### src/rtl/word32_bits8_pkg.sv
// Shared definitions for the 32-bit word <-> 8-bit byte lane converters.
// The receive-side deserialiser uses the same constants and state encoding.
package word32_bits8_pkg;

    localparam int BYTES_PER_WORD = 4;
    localparam int BYTE_W         = 8;
    localparam int WORD_W         = 32;
    localparam int CNT_W          = 2;
    localparam int SH_W           = WORD_W - BYTE_W;

    // Index of the last byte of a word on the output.
    localparam logic [CNT_W-1:0] LAST_IDX = CNT_W'(BYTES_PER_WORD - 1);

    typedef enum logic {
        ST_IDLE = 1'b0,
        ST_SEND = 1'b1
    } state_e;

    // First byte on the lane is the most significant one.
    function automatic logic [BYTE_W-1:0] msb_byte(input logic [WORD_W-1:0] w);
        return w[WORD_W-1 -: BYTE_W];
    endfunction

    // Remaining bytes still to be shifted out after the first one.
    function automatic logic [SH_W-1:0] tail_bytes(input logic [WORD_W-1:0] w);
        return w[SH_W-1:0];
    endfunction

endpackage

### src/rtl/word32_bits8_hold.sv
// One-entry word holding register with a valid flag. Holds the next word
// while the current one is still being shifted out.
module word32_bits8_hold
    import word32_bits8_pkg::*;
(
    input  logic              clk_4f,
    input  logic              reset,
    input  logic              load_i,
    input  logic              clear_i,
    input  logic [WORD_W-1:0] data_i,
    output logic [WORD_W-1:0] data_o,
    output logic              valid_o
);

    logic [WORD_W-1:0] word_q, word_d;
    logic              valid_q, valid_d;

    // Next value: a load wins over a clear; the two are never asserted
    // together by the serialiser because load needs an empty slot.
    always_comb begin
        word_d  = word_q;
        valid_d = valid_q;
        if (load_i) begin
            word_d  = data_i;
            valid_d = 1'b1;
        end else if (clear_i) begin
            word_d  = '0;
            valid_d = 1'b0;
        end
    end

    // Holding register with asynchronous clear.
    always_ff @(posedge clk_4f or negedge reset) begin
        if (!reset) begin
            word_q  <= '0;
            valid_q <= 1'b0;
        end else begin
            word_q  <= word_d;
            valid_q <= valid_d;
        end
    end

    assign data_o  = word_q;
    assign valid_o = valid_q;

endmodule

### src/rtl/word32_bits8.sv
// Word-to-byte serialiser: accepts 32-bit words over valid/ready and emits
// four bytes per word, most significant byte first, one byte per clk_4f.
// A second word may be parked in the hold register so that back-to-back
// words leave the lane without a bubble.
//
//   state   | meaning
//   --------+---------------------------------------------------------
//   ST_IDLE | nothing on the lane, valid_out=0, Data_out=00
//   ST_SEND | byte cnt_q of the current word is on Data_out
module word32_bits8
    import word32_bits8_pkg::*;
(
    input  logic              clk_4f,
    input  logic              reset,
    input  logic              valid_in,
    input  logic [WORD_W-1:0] Data_in,
    output logic              ready_out,
    output logic              valid_out,
    output logic [BYTE_W-1:0] Data_out
);

    state_e             state_q, state_d;
    logic [BYTE_W-1:0]  data_q, data_d;
    logic [SH_W-1:0]    sh_q, sh_d;
    logic [CNT_W-1:0]   cnt_q, cnt_d;

    logic               pend_load, pend_clear;
    logic               pend_v;
    logic [WORD_W-1:0]  pend_word;
    logic               accept;

    // Ready depends only on registered state, never on valid_in.
    assign ready_out = !pend_v;
    assign accept    = valid_in && ready_out;

    word32_bits8_hold u_hold (
        .clk_4f  (clk_4f),
        .reset   (reset),
        .load_i  (pend_load),
        .clear_i (pend_clear),
        .data_i  (Data_in),
        .data_o  (pend_word),
        .valid_o (pend_v)
    );

    // Next-state and datapath decisions for the byte sequencer.
    always_comb begin
        state_d    = state_q;
        data_d     = data_q;
        sh_d       = sh_q;
        cnt_d      = cnt_q;
        pend_load  = 1'b0;
        pend_clear = 1'b0;

        case (state_q)
            ST_IDLE: begin
                if (accept) begin
                    data_d  = msb_byte(Data_in);
                    sh_d    = tail_bytes(Data_in);
                    cnt_d   = '0;
                    state_d = ST_SEND;
                end
            end

            ST_SEND: begin
                if (cnt_q != LAST_IDX) begin
                    data_d    = sh_q[SH_W-1 -: BYTE_W];
                    sh_d      = {sh_q[SH_W-BYTE_W-1:0], {BYTE_W{1'b0}}};
                    cnt_d     = cnt_q + CNT_W'(1);
                    pend_load = accept;
                end else if (pend_v) begin
                    // Parked word goes straight out; ready is low on this
                    // edge so no new word can arrive at the same time.
                    data_d     = msb_byte(pend_word);
                    sh_d       = tail_bytes(pend_word);
                    cnt_d      = '0;
                    pend_clear = 1'b1;
                end else if (accept) begin
                    data_d = msb_byte(Data_in);
                    sh_d   = tail_bytes(Data_in);
                    cnt_d  = '0;
                end else begin
                    // Drop to idle with a clean zero on the lane.
                    data_d  = '0;
                    sh_d    = '0;
                    cnt_d   = '0;
                    state_d = ST_IDLE;
                end
            end

            default: begin
                data_d  = '0;
                sh_d    = '0;
                cnt_d   = '0;
                state_d = ST_IDLE;
            end
        endcase
    end

    // State, shift register and output byte; reset drops any partial word.
    always_ff @(posedge clk_4f or negedge reset) begin
        if (!reset) begin
            state_q <= ST_IDLE;
            data_q  <= '0;
            sh_q    <= '0;
            cnt_q   <= '0;
        end else begin
            state_q <= state_d;
            data_q  <= data_d;
            sh_q    <= sh_d;
            cnt_q   <= cnt_d;
        end
    end

    assign valid_out = (state_q == ST_SEND);
    assign Data_out  = data_q;

endmodule

### config.mk
export PLATFORM = asap7
export DESIGN_NAME = word32_bits8
export DESIGN_NICKNAME = d
export VERILOG_FILES = /design/src/rtl/word32_bits8_pkg.sv /design/src/rtl/word32_bits8_hold.sv /design/src/rtl/word32_bits8.sv
export SDC_FILE = /design/constraint.sdc
export NUM_CORES = 1
export LEC_CHECK = 0
export BUFFER_PORTS_ARGS = -buffer_cell BUFx2_ASAP7_75t_R
export CORE_MARGIN = 2
export CORE_UTILIZATION = 55
export CORNER = WC
export DETAILED_ROUTE_END_ITERATION = 12
export GPL_TIMING_DRIVEN = 0
export PLACE_DENSITY = 0.76
export SLEW_MARGIN = 30
export SYNTH_ARGS = -nofsm -noshare
export SYNTH_HDL_FRONTEND = slang
export SYNTH_SLANG_ARGS = --single-unit
### constraint.sdc
# times in ps, capacitances in fF
create_clock -name clk_4f -period 846 [get_ports clk_4f]
set_input_delay 0 -clock clk_4f [delete_from_list [all_inputs] [get_ports clk_4f]]
set_output_delay 0 -clock clk_4f [all_outputs]
set_load 0.5 [all_outputs]
==> metrics.md, run 1 <==
| Metric | Value |
|---|---|
| Status | finished clean |
| DRC | 0 |
| Clock root buffer | BUFx2 |
| Initial Util | a little under three fifths |
| Die Ht | 13.62 um |
| M4 WL | 126 um |
| Commonest non-fill, non-tap cells in the layout | BUFx2, DFFASRHQNx1, TIEHIx1 |
| DR pass1 iterations | 4 |
| RePlAce Congestion | roughly 0.57 |
| Final WL | 1163 um |
| Total global-route track usage | between 7 and 8% |
| Pin count of the biggest net entering global routing | 28 |
| Worst path cell trace | BUFx3, INVx1, BUFx2, BUFx2, BUFx2 |
| Most used cell, CP | BUFx2 |
| Initial DRC Count | 180 |
| Synth Register Bits | just under 70 |
| Max Slew Vio Count | 0 |
| Clk slew on worst S/H paths | 51 ps |
| Final setup viols | 0 |
| Startpoint Class | flop |
| Reg2reg start | u_hold.valid_o |
| Hold Path Stages | 5 |
| Post-synth top area share | around half |
| First-pass GRT wire length | ~1900 um |
| Worst-Skew Late Latency | about 93 ps |
| Most area-hungry cell type in the Yosys netlist | DFFASRHQNx1 |
| Clock Path Buffers | 2 |
| Core Area | 90.32 um2 |
| FF-to-FF setup slack | approximately 430 ps |
| CP top delay family | buffers and inverters |
| CTS H-tree depth | 3 |
| M4 Usage GRT | 1.905% |
| Design area | slightly below 70 um2 |
| WL/cell | between 1.5 and 2 um |
| Worst Path Max Fanout | 10 |
| Antenna Nets Post-Route | 0 |
| Layout Nets | 593 |
| Synthesized area | ~51 um2 |
| Die area | 185.5 um2 |
| CTS tree | done |
| Slowest-stage cell, CP | DFFASRHQNx1 |
| Critical Path End Type | output pin |
| DR vias | 4,234 |
| CP peak stage delay | 93 ps |
| Mapped Cells | between 300 and 400 |
| Sequential share of the synthesized area | between 50% and 60% |
| Reg-to-reg critical path endpoint | sh_q[7] |
| Antenna Cells | 0 |
| Leak | 887.9 nW |
| Cells after DPL | ~510 |
| CP Class | flop to output pin |
| # clock sinks | 68 |
| Fraction of layout instances using a drive strength above 1 | between 40% and 50% |
| Final core occ | between 70% and 80% |
| Largest cells by area after synthesis | DFFASRHQNx1, AO222x2, AO32x1, BUFx3, OAI21x1 |
| Layout area overhead | 35.13% |
| Total power | between 0.00009 and 0.0001 W |
| Required time of the critical path | around 850 ps |
| Fmax | roughly 2300 MHz |
| Top Ports | 45 |
| Vias in the first global route | 3,944 |
| Critical Path AT | about 430 ps |
| Hold endpoint | u_hold.data_o[27] |
| Synth warn | 1 |
| FP Rows | 35 |
| PD cells | 1448 nW/um2 |
| Worst Hold Launch | Data_in[27] |
| Worst Hold Class | primary input to flop |
| Post-DP Area | 59.73 um2 |
| M3 Use GR | roughly 16% |
| Grt peak-use layer | M2 |
| Detail Placement HPWL | approximately 790 um |
| Non-filler cells, final | approximately 630 |
| Total gr overflow | 0 |
| Avg Vias per Cell | 6.710 |
| Final worst-path cycle share | 50.57% |
| M3 WL | ~580 um |
| Unique masters post-synth | 21 |
| Max-capacitance violation count | 0 |
| Setup TNS | 0 ps |
| Worst slew pin tran | between 100 and 150 ps |
| Syn_area_per_cell | roughly 0.15 um2 |
| VDD IR-drop max | 0.7523 mV |
| Die width | 13.62 um |
| Max_slew headroom | a little under 60% |
| Worst Reg-to-Reg Cells | 6 |
| Commonest non-fill, non-tap cell in the layout | BUFx2 |
| Worst Skew | between 8 and 9 ps |
| Num CTS Buffers | 9 |
| Final Hold Violating Endpoints | 0 |
| M2 wire length | roughly 400 um |
| Unrepaired setup endpoints after global routing | no |
| Buffers on Ports | 44 |
| Fillers | around 450 |
| Final min period | around 430 ps |
| GR Util M2 | around 17% |
| Worst Path Buf+Inv | 5 |
==> registers in the layout, summed over array words and instances (netlist names) <==
name,flops
u_hold.data_o,32
sh_q,24
Data_out,8
cnt_q,2
u_hold.valid_o,1
valid_out,1
==> timing repair <==
| item | in CTS | in global routing |
|---|---|---|
| hold endpoints to repair | 109 | 1 |
| hold buffers | 102 | 1 |
| setup buffers | 0 | 0 |
| setup endpoints to repair | 0 | 0 |
| gates resized for setup | 0 | 0 |
==> layout make-up <==
class	instances	area (um2)	share of cell area, %
multi-input cells	132	16.64	24.19
clock buffers	14	1.516	2.205
flip-flops and latches	68	25.78	37.49
well taps	70	2.041	2.969
inverters	66	2.887	4.198
plain buffers	64	5.540	8.058
repair buffers	149	11.39	16.56
tie cells	68	2.974	4.326
==> Yosys cell counts <==
master,n
AND2x2,4
AND3x1,1
AO211x2,1
AO21x1,1
AO222x2,31
AO32x1,32
AO33x2,1
BUFx2,24
BUFx3,35
BUFx6f,5
DFFASRHQNx1,68
INVx1,66
NAND2x1,3
NOR2x1,3
NOR3x1,1
OA211x2,1
OA21x2,3
OAI21x1,26
OR3x1,1
OR4x1,23
TIEHIx1,1
==> power by group <==
part           internal [W]  leakage, nW  switching [W]
clock             0.0000239         25.5      0.0000241
combinational    0.00000548          740     0.00000524
sequential        0.0000400          123              0
total             0.0000694          888      0.0000293
==> metrics by stage <==
stage | hold WS (ps) | setup slack [ps]
after floorplan | -28.25 | 470.3
after global placement | 50.66 | 449.2
after detailed placement | 16.92 | 447.5
after CTS | 0.4786 | 418.3
after global routing | 3.318 | 399.8
final | 9.824 | 418.2
==> tightest hold or removal path, stage by stage <==
cell	delay, ps
BUFx2	23
BUFx2	26
BUFx2	28
AO32x1	35
BUFx3	25
==> how the worst max path moves through the flow <==
stage	from	endpoint	slack (ps)	depth (start not counted)
finish	valid_out	valid_out	418	5
CTS	valid_out	valid_out	418	5
detailed placement	cnt_q[1]	u_hold.data_o[15]	448	7
global route	valid_out	valid_out	400	5
global placement	cnt_q[1]	u_hold.data_o[15]	449	7
floorplan	cnt_q[1]	u_hold.data_o[1]	470	7
==> cells by family (layout without fill, tap and decap cells) <==
family	Yosys count	after routing	share of synthesized area, %
flip-flops	68	68	50.66
other	1	68	0.08596
AND/OR/NAND/NOR	36	36	6.991
buffers and inverters	130	293	16.56
AO/OA/AOI/OAI	96	96	25.70
==> per-layer routing <==
layer	vias to the layer above	share of wire [%]
M1	1556	-
M2	2276	34
M3	352	50
M4	50	11
M5	0	4.6
M6	0	0
M7	-	0
Power figures use the tool's default switching activity.
==> run 2, diff against run 1 <==
--- a/config.mk
+++ b/config.mk
@@ -7,11 +7,11 @@
 export LEC_CHECK = 0
 export BUFFER_PORTS_ARGS = -buffer_cell BUFx2_ASAP7_75t_R
 export CORE_MARGIN = 2
-export CORE_UTILIZATION = 55
+export CORE_UTILIZATION = 53
 export CORNER = WC
 export DETAILED_ROUTE_END_ITERATION = 12
 export GPL_TIMING_DRIVEN = 0
-export PLACE_DENSITY = 0.76
+export PLACE_DENSITY = 0.77
 export SLEW_MARGIN = 30
 export SYNTH_ARGS = -nofsm -noshare
 export SYNTH_HDL_FRONTEND = slang
==> constraint.sdc (replaced) <==
# times in ps, capacitances in fF
create_clock -name clk_4f -period 380 [get_ports clk_4f]
set_input_delay 0 -clock clk_4f [delete_from_list [all_inputs] [get_ports clk_4f]]
set_output_delay 0 -clock clk_4f [all_outputs]
set_load 0.5 [all_outputs]
==> run 2 against run 1 <==
Net effect: sequential power grew 120%; via count up 1.3%; setup slack got worse by 420 ps; count of clock-buffer cells in the layout decreased by 3; total power up 110%; utilization fell by 1.5 points; clock power grew 100%; die area is 2.7% higher; first-iteration DRC count down 3.9%; combinational power grew 150%; routed wire length is 6.2% higher; highest routed layer unchanged.
==> metrics.md, run 2 (same netlist as run 1, synthesis figures left out) <==
| Metric | Value |
|---|---|
| Reg2reg start | u_hold.valid_o |
| Max-capacitance violation count | 0 (unchanged) |
| Clk slew on worst S/H paths | 57 ps (+5 ps) |
| M2 wire length | 415 um (+3.8%) |
| Antenna Cells | 0 (unchanged) |
| Max reg flops | 32 (unchanged) |
| Critical Path End Type | flop |
| Total gr overflow | 0 (unchanged) |
| Fraction of layout instances using a drive strength above 1 | 47.48% (-0.29 points) |
| Buffers on Ports | 44 (unchanged) |
| Core Area | 91.85 um2 (+1.7%) |
| RePlAce Congestion | 0.5604 (-1.4%) |
| Final hold slack | 5.830 ps (-3.995 ps) |
| FF-to-FF setup slack | 0.6 ps (-426 ps) |
| DR vias | 4,288 (+1.3%) |
| CP Class | flop to flop |
| Reg-to-reg critical path endpoint | u_hold.data_o[3] |
| Design area | 68.58 um2 (-0.25%) |
| # clock sinks | 68 (unchanged) |
| M4 WL | 145 um (+15%) |
| CTS H-tree depth | 3 (unchanged) |
| Worst slew pin tran | 174.0 ps (+43.17 ps) |
| Top Ports | 45 (unchanged) |
| Status | finished clean |
| Final WL | 1235 um (+6.2%) |
| Setup TNS | 0 ps (unchanged) |
| Worst Hold Class | primary input to flop |
| Commonest non-fill, non-tap cell in the layout | BUFx2 |
| Worst-Skew Late Latency | 97 ps (+5 ps) |
| Final Hold Violating Endpoints | 0 (unchanged) |
| CTS tree | done |
| Total power | 0.0002139 W (+110%) |
| Clock Path Buffers | 2 (unchanged) |
| Die Ht | 13.80 um (+1.3%) |
| Final min period | 379.4 ps |
| Final setup viols | 0 (unchanged) |
| Pin count of the biggest net entering global routing | 28 (unchanged) |
| Avg Vias per Cell | 6.850 (+2.1%) |
| Worst Hold Launch | valid_in |
| PD cells | 3119 nW/um2 (+120%) |
| Leak | 842.4 nW (-5.1%) |
| Commonest non-fill, non-tap cells in the layout | BUFx2, DFFASRHQNx1, TIEHIx1 |
| Final worst-path cycle share | between 90 and 100% |
| WL/cell | 1.973 um (+7.0%) |
| DRC | 0 (unchanged) |
| Hold endpoint | Data_out[7] |
| Worst Skew | 9.614 ps (+1.345 ps) |
| Num CTS Buffers | 9 (unchanged) |
| Die area | 190.4 um2 (+2.7%) |
| Startpoint Class | flop |
| Hold Path Stages | 5 (unchanged) |
| Max_slew headroom | 45.63% (-13 points) |
| Fmax | between 2000 and 3000 MHz |
| DR pass1 iterations | 5 (+1) |
| Layout area overhead | 34.79% |
| Total global-route track usage | 7.915% (+0.016 points) |
| Initial Util | 55.40% (-0.94 points) |
| Antenna Nets Post-Route | 0 (unchanged) |
| FP Rows | 35 (unchanged) |
| Detail Placement HPWL | 799.7 um (+0.69%) |
| Clock root buffer | BUFx2 |
| Worst Path Max Fanout | 5 (-5) |
| Fillers | 447 (-0.22%) |
| Max Slew Vio Count | 0 (unchanged) |
| First-pass GRT wire length | 1994 um (+5.2%) |
| Post-DP Area | 59.65 um2 (-0.15%) |
| VDD IR-drop max | 1.356 mV (+80%) |
| Layout Nets | 586 (-1.2%) |
| M3 WL | 627 um (+8.1%) |
| Worst Reg-to-Reg Cells | 6 (unchanged) |
| Die width | 13.80 um (+1.3%) |
| Required time of the critical path | 451 ps (-395 ps) |
| Critical Path AT | 450 ps (+22 ps) |
| Vias in the first global route | 4,103 (+4.0%) |
| Initial DRC Count | 173 (-3.9%) |
run 2: cell count changes in the layout (fill, tap and decap cells not counted), sizes merged:
cell,previous run,this run
BUF,227,217
INV,66,71
run 2: timing repair:
action | CTS | global route
gates cloned | 3 | 0
hold endpoints to repair | 114 | 1
endpoints found under the setup margin | 60 | 61
resized for setup | 21 | 11
hold buffers | 102 | 1
setup buffers | 4 | 4
pin swaps | 3 | 24
run 2: worst max-delay path by stage:
stage	slack, ps	end	startpoint
6_report	0.6	u_hold.data_o[3]	u_hold.valid_o
5_1_grt	-0.08	u_hold.data_o[8]	u_hold.valid_o
4_1_cts	0.7	u_hold.data_o[10]	u_hold.valid_o
3_5_place_dp	-15	u_hold.data_o[23]	cnt_q[1]
3_3_place_gp	-17	u_hold.data_o[26]	cnt_q[1]
2_1_floorplan	4	u_hold.data_o[1]	cnt_q[1]
run 2: stage by stage:
stage | util (%) | worst slack [ps] | cells
after global placement | 64.30 | -16.65 | 512
after detailed placement | 64.94 | -15.40 | 514
after global routing | 74.67 | -0.07647 | 626
after floorplan | - | 4.296 | 398
after CTS | 75.54 | 0.6593 | 638
final | 74.67 | 0.6223 | 626
run 2: final cells by class:
class | instances | area (um2) | area share [%]
flip-flops and latches | 68 | 25.78 | 37.58
multi-input cells | 132 | 16.69 | 24.34
repair buffers | 160 | 12.42 | 18.11
plain buffers | 46 | 4.432 | 6.463
tie cells | 68 | 2.974 | 4.337
inverters | 66 | 2.901 | 4.230
well taps | 70 | 2.041 | 2.976
clock buffers | 11 | 0.9040 | 1.318
clock inverters | 5 | 0.4374 | 0.6378
run 2: critical path, cell delays in order, from the launching register on:
cell and delay, ps:
DFFASRHQNx1 121, OA211x2 74, OAI21x1 30, BUFx3 39
BUFx6f 27, AO32x1 35, BUFx3 25
run 2: per-layer routing:
metal | up-vias | share of wire (%) | track usage (%)
M7 | - | 0 | 0
M6 | 0 | 0 | 0
M5 | 0 | 3.7 | 2.517
M4 | 50 | 12 | 2.153
M3 | 367 | 51 | 16.92
M2 | 2327 | 34 | 16.80
M1 | 1544 | - | -
run 2: where the power goes:
group	internal, W	switching (W)	leakage [nW]	total [W]
logic	0.0000152	0.0000127	700	0.0000286
clock network	0.0000333	0.0000630	19.8	0.0000963
registers	0.0000889	0	123	0.0000890
total	0.000137	0.0000757	842	0.000214
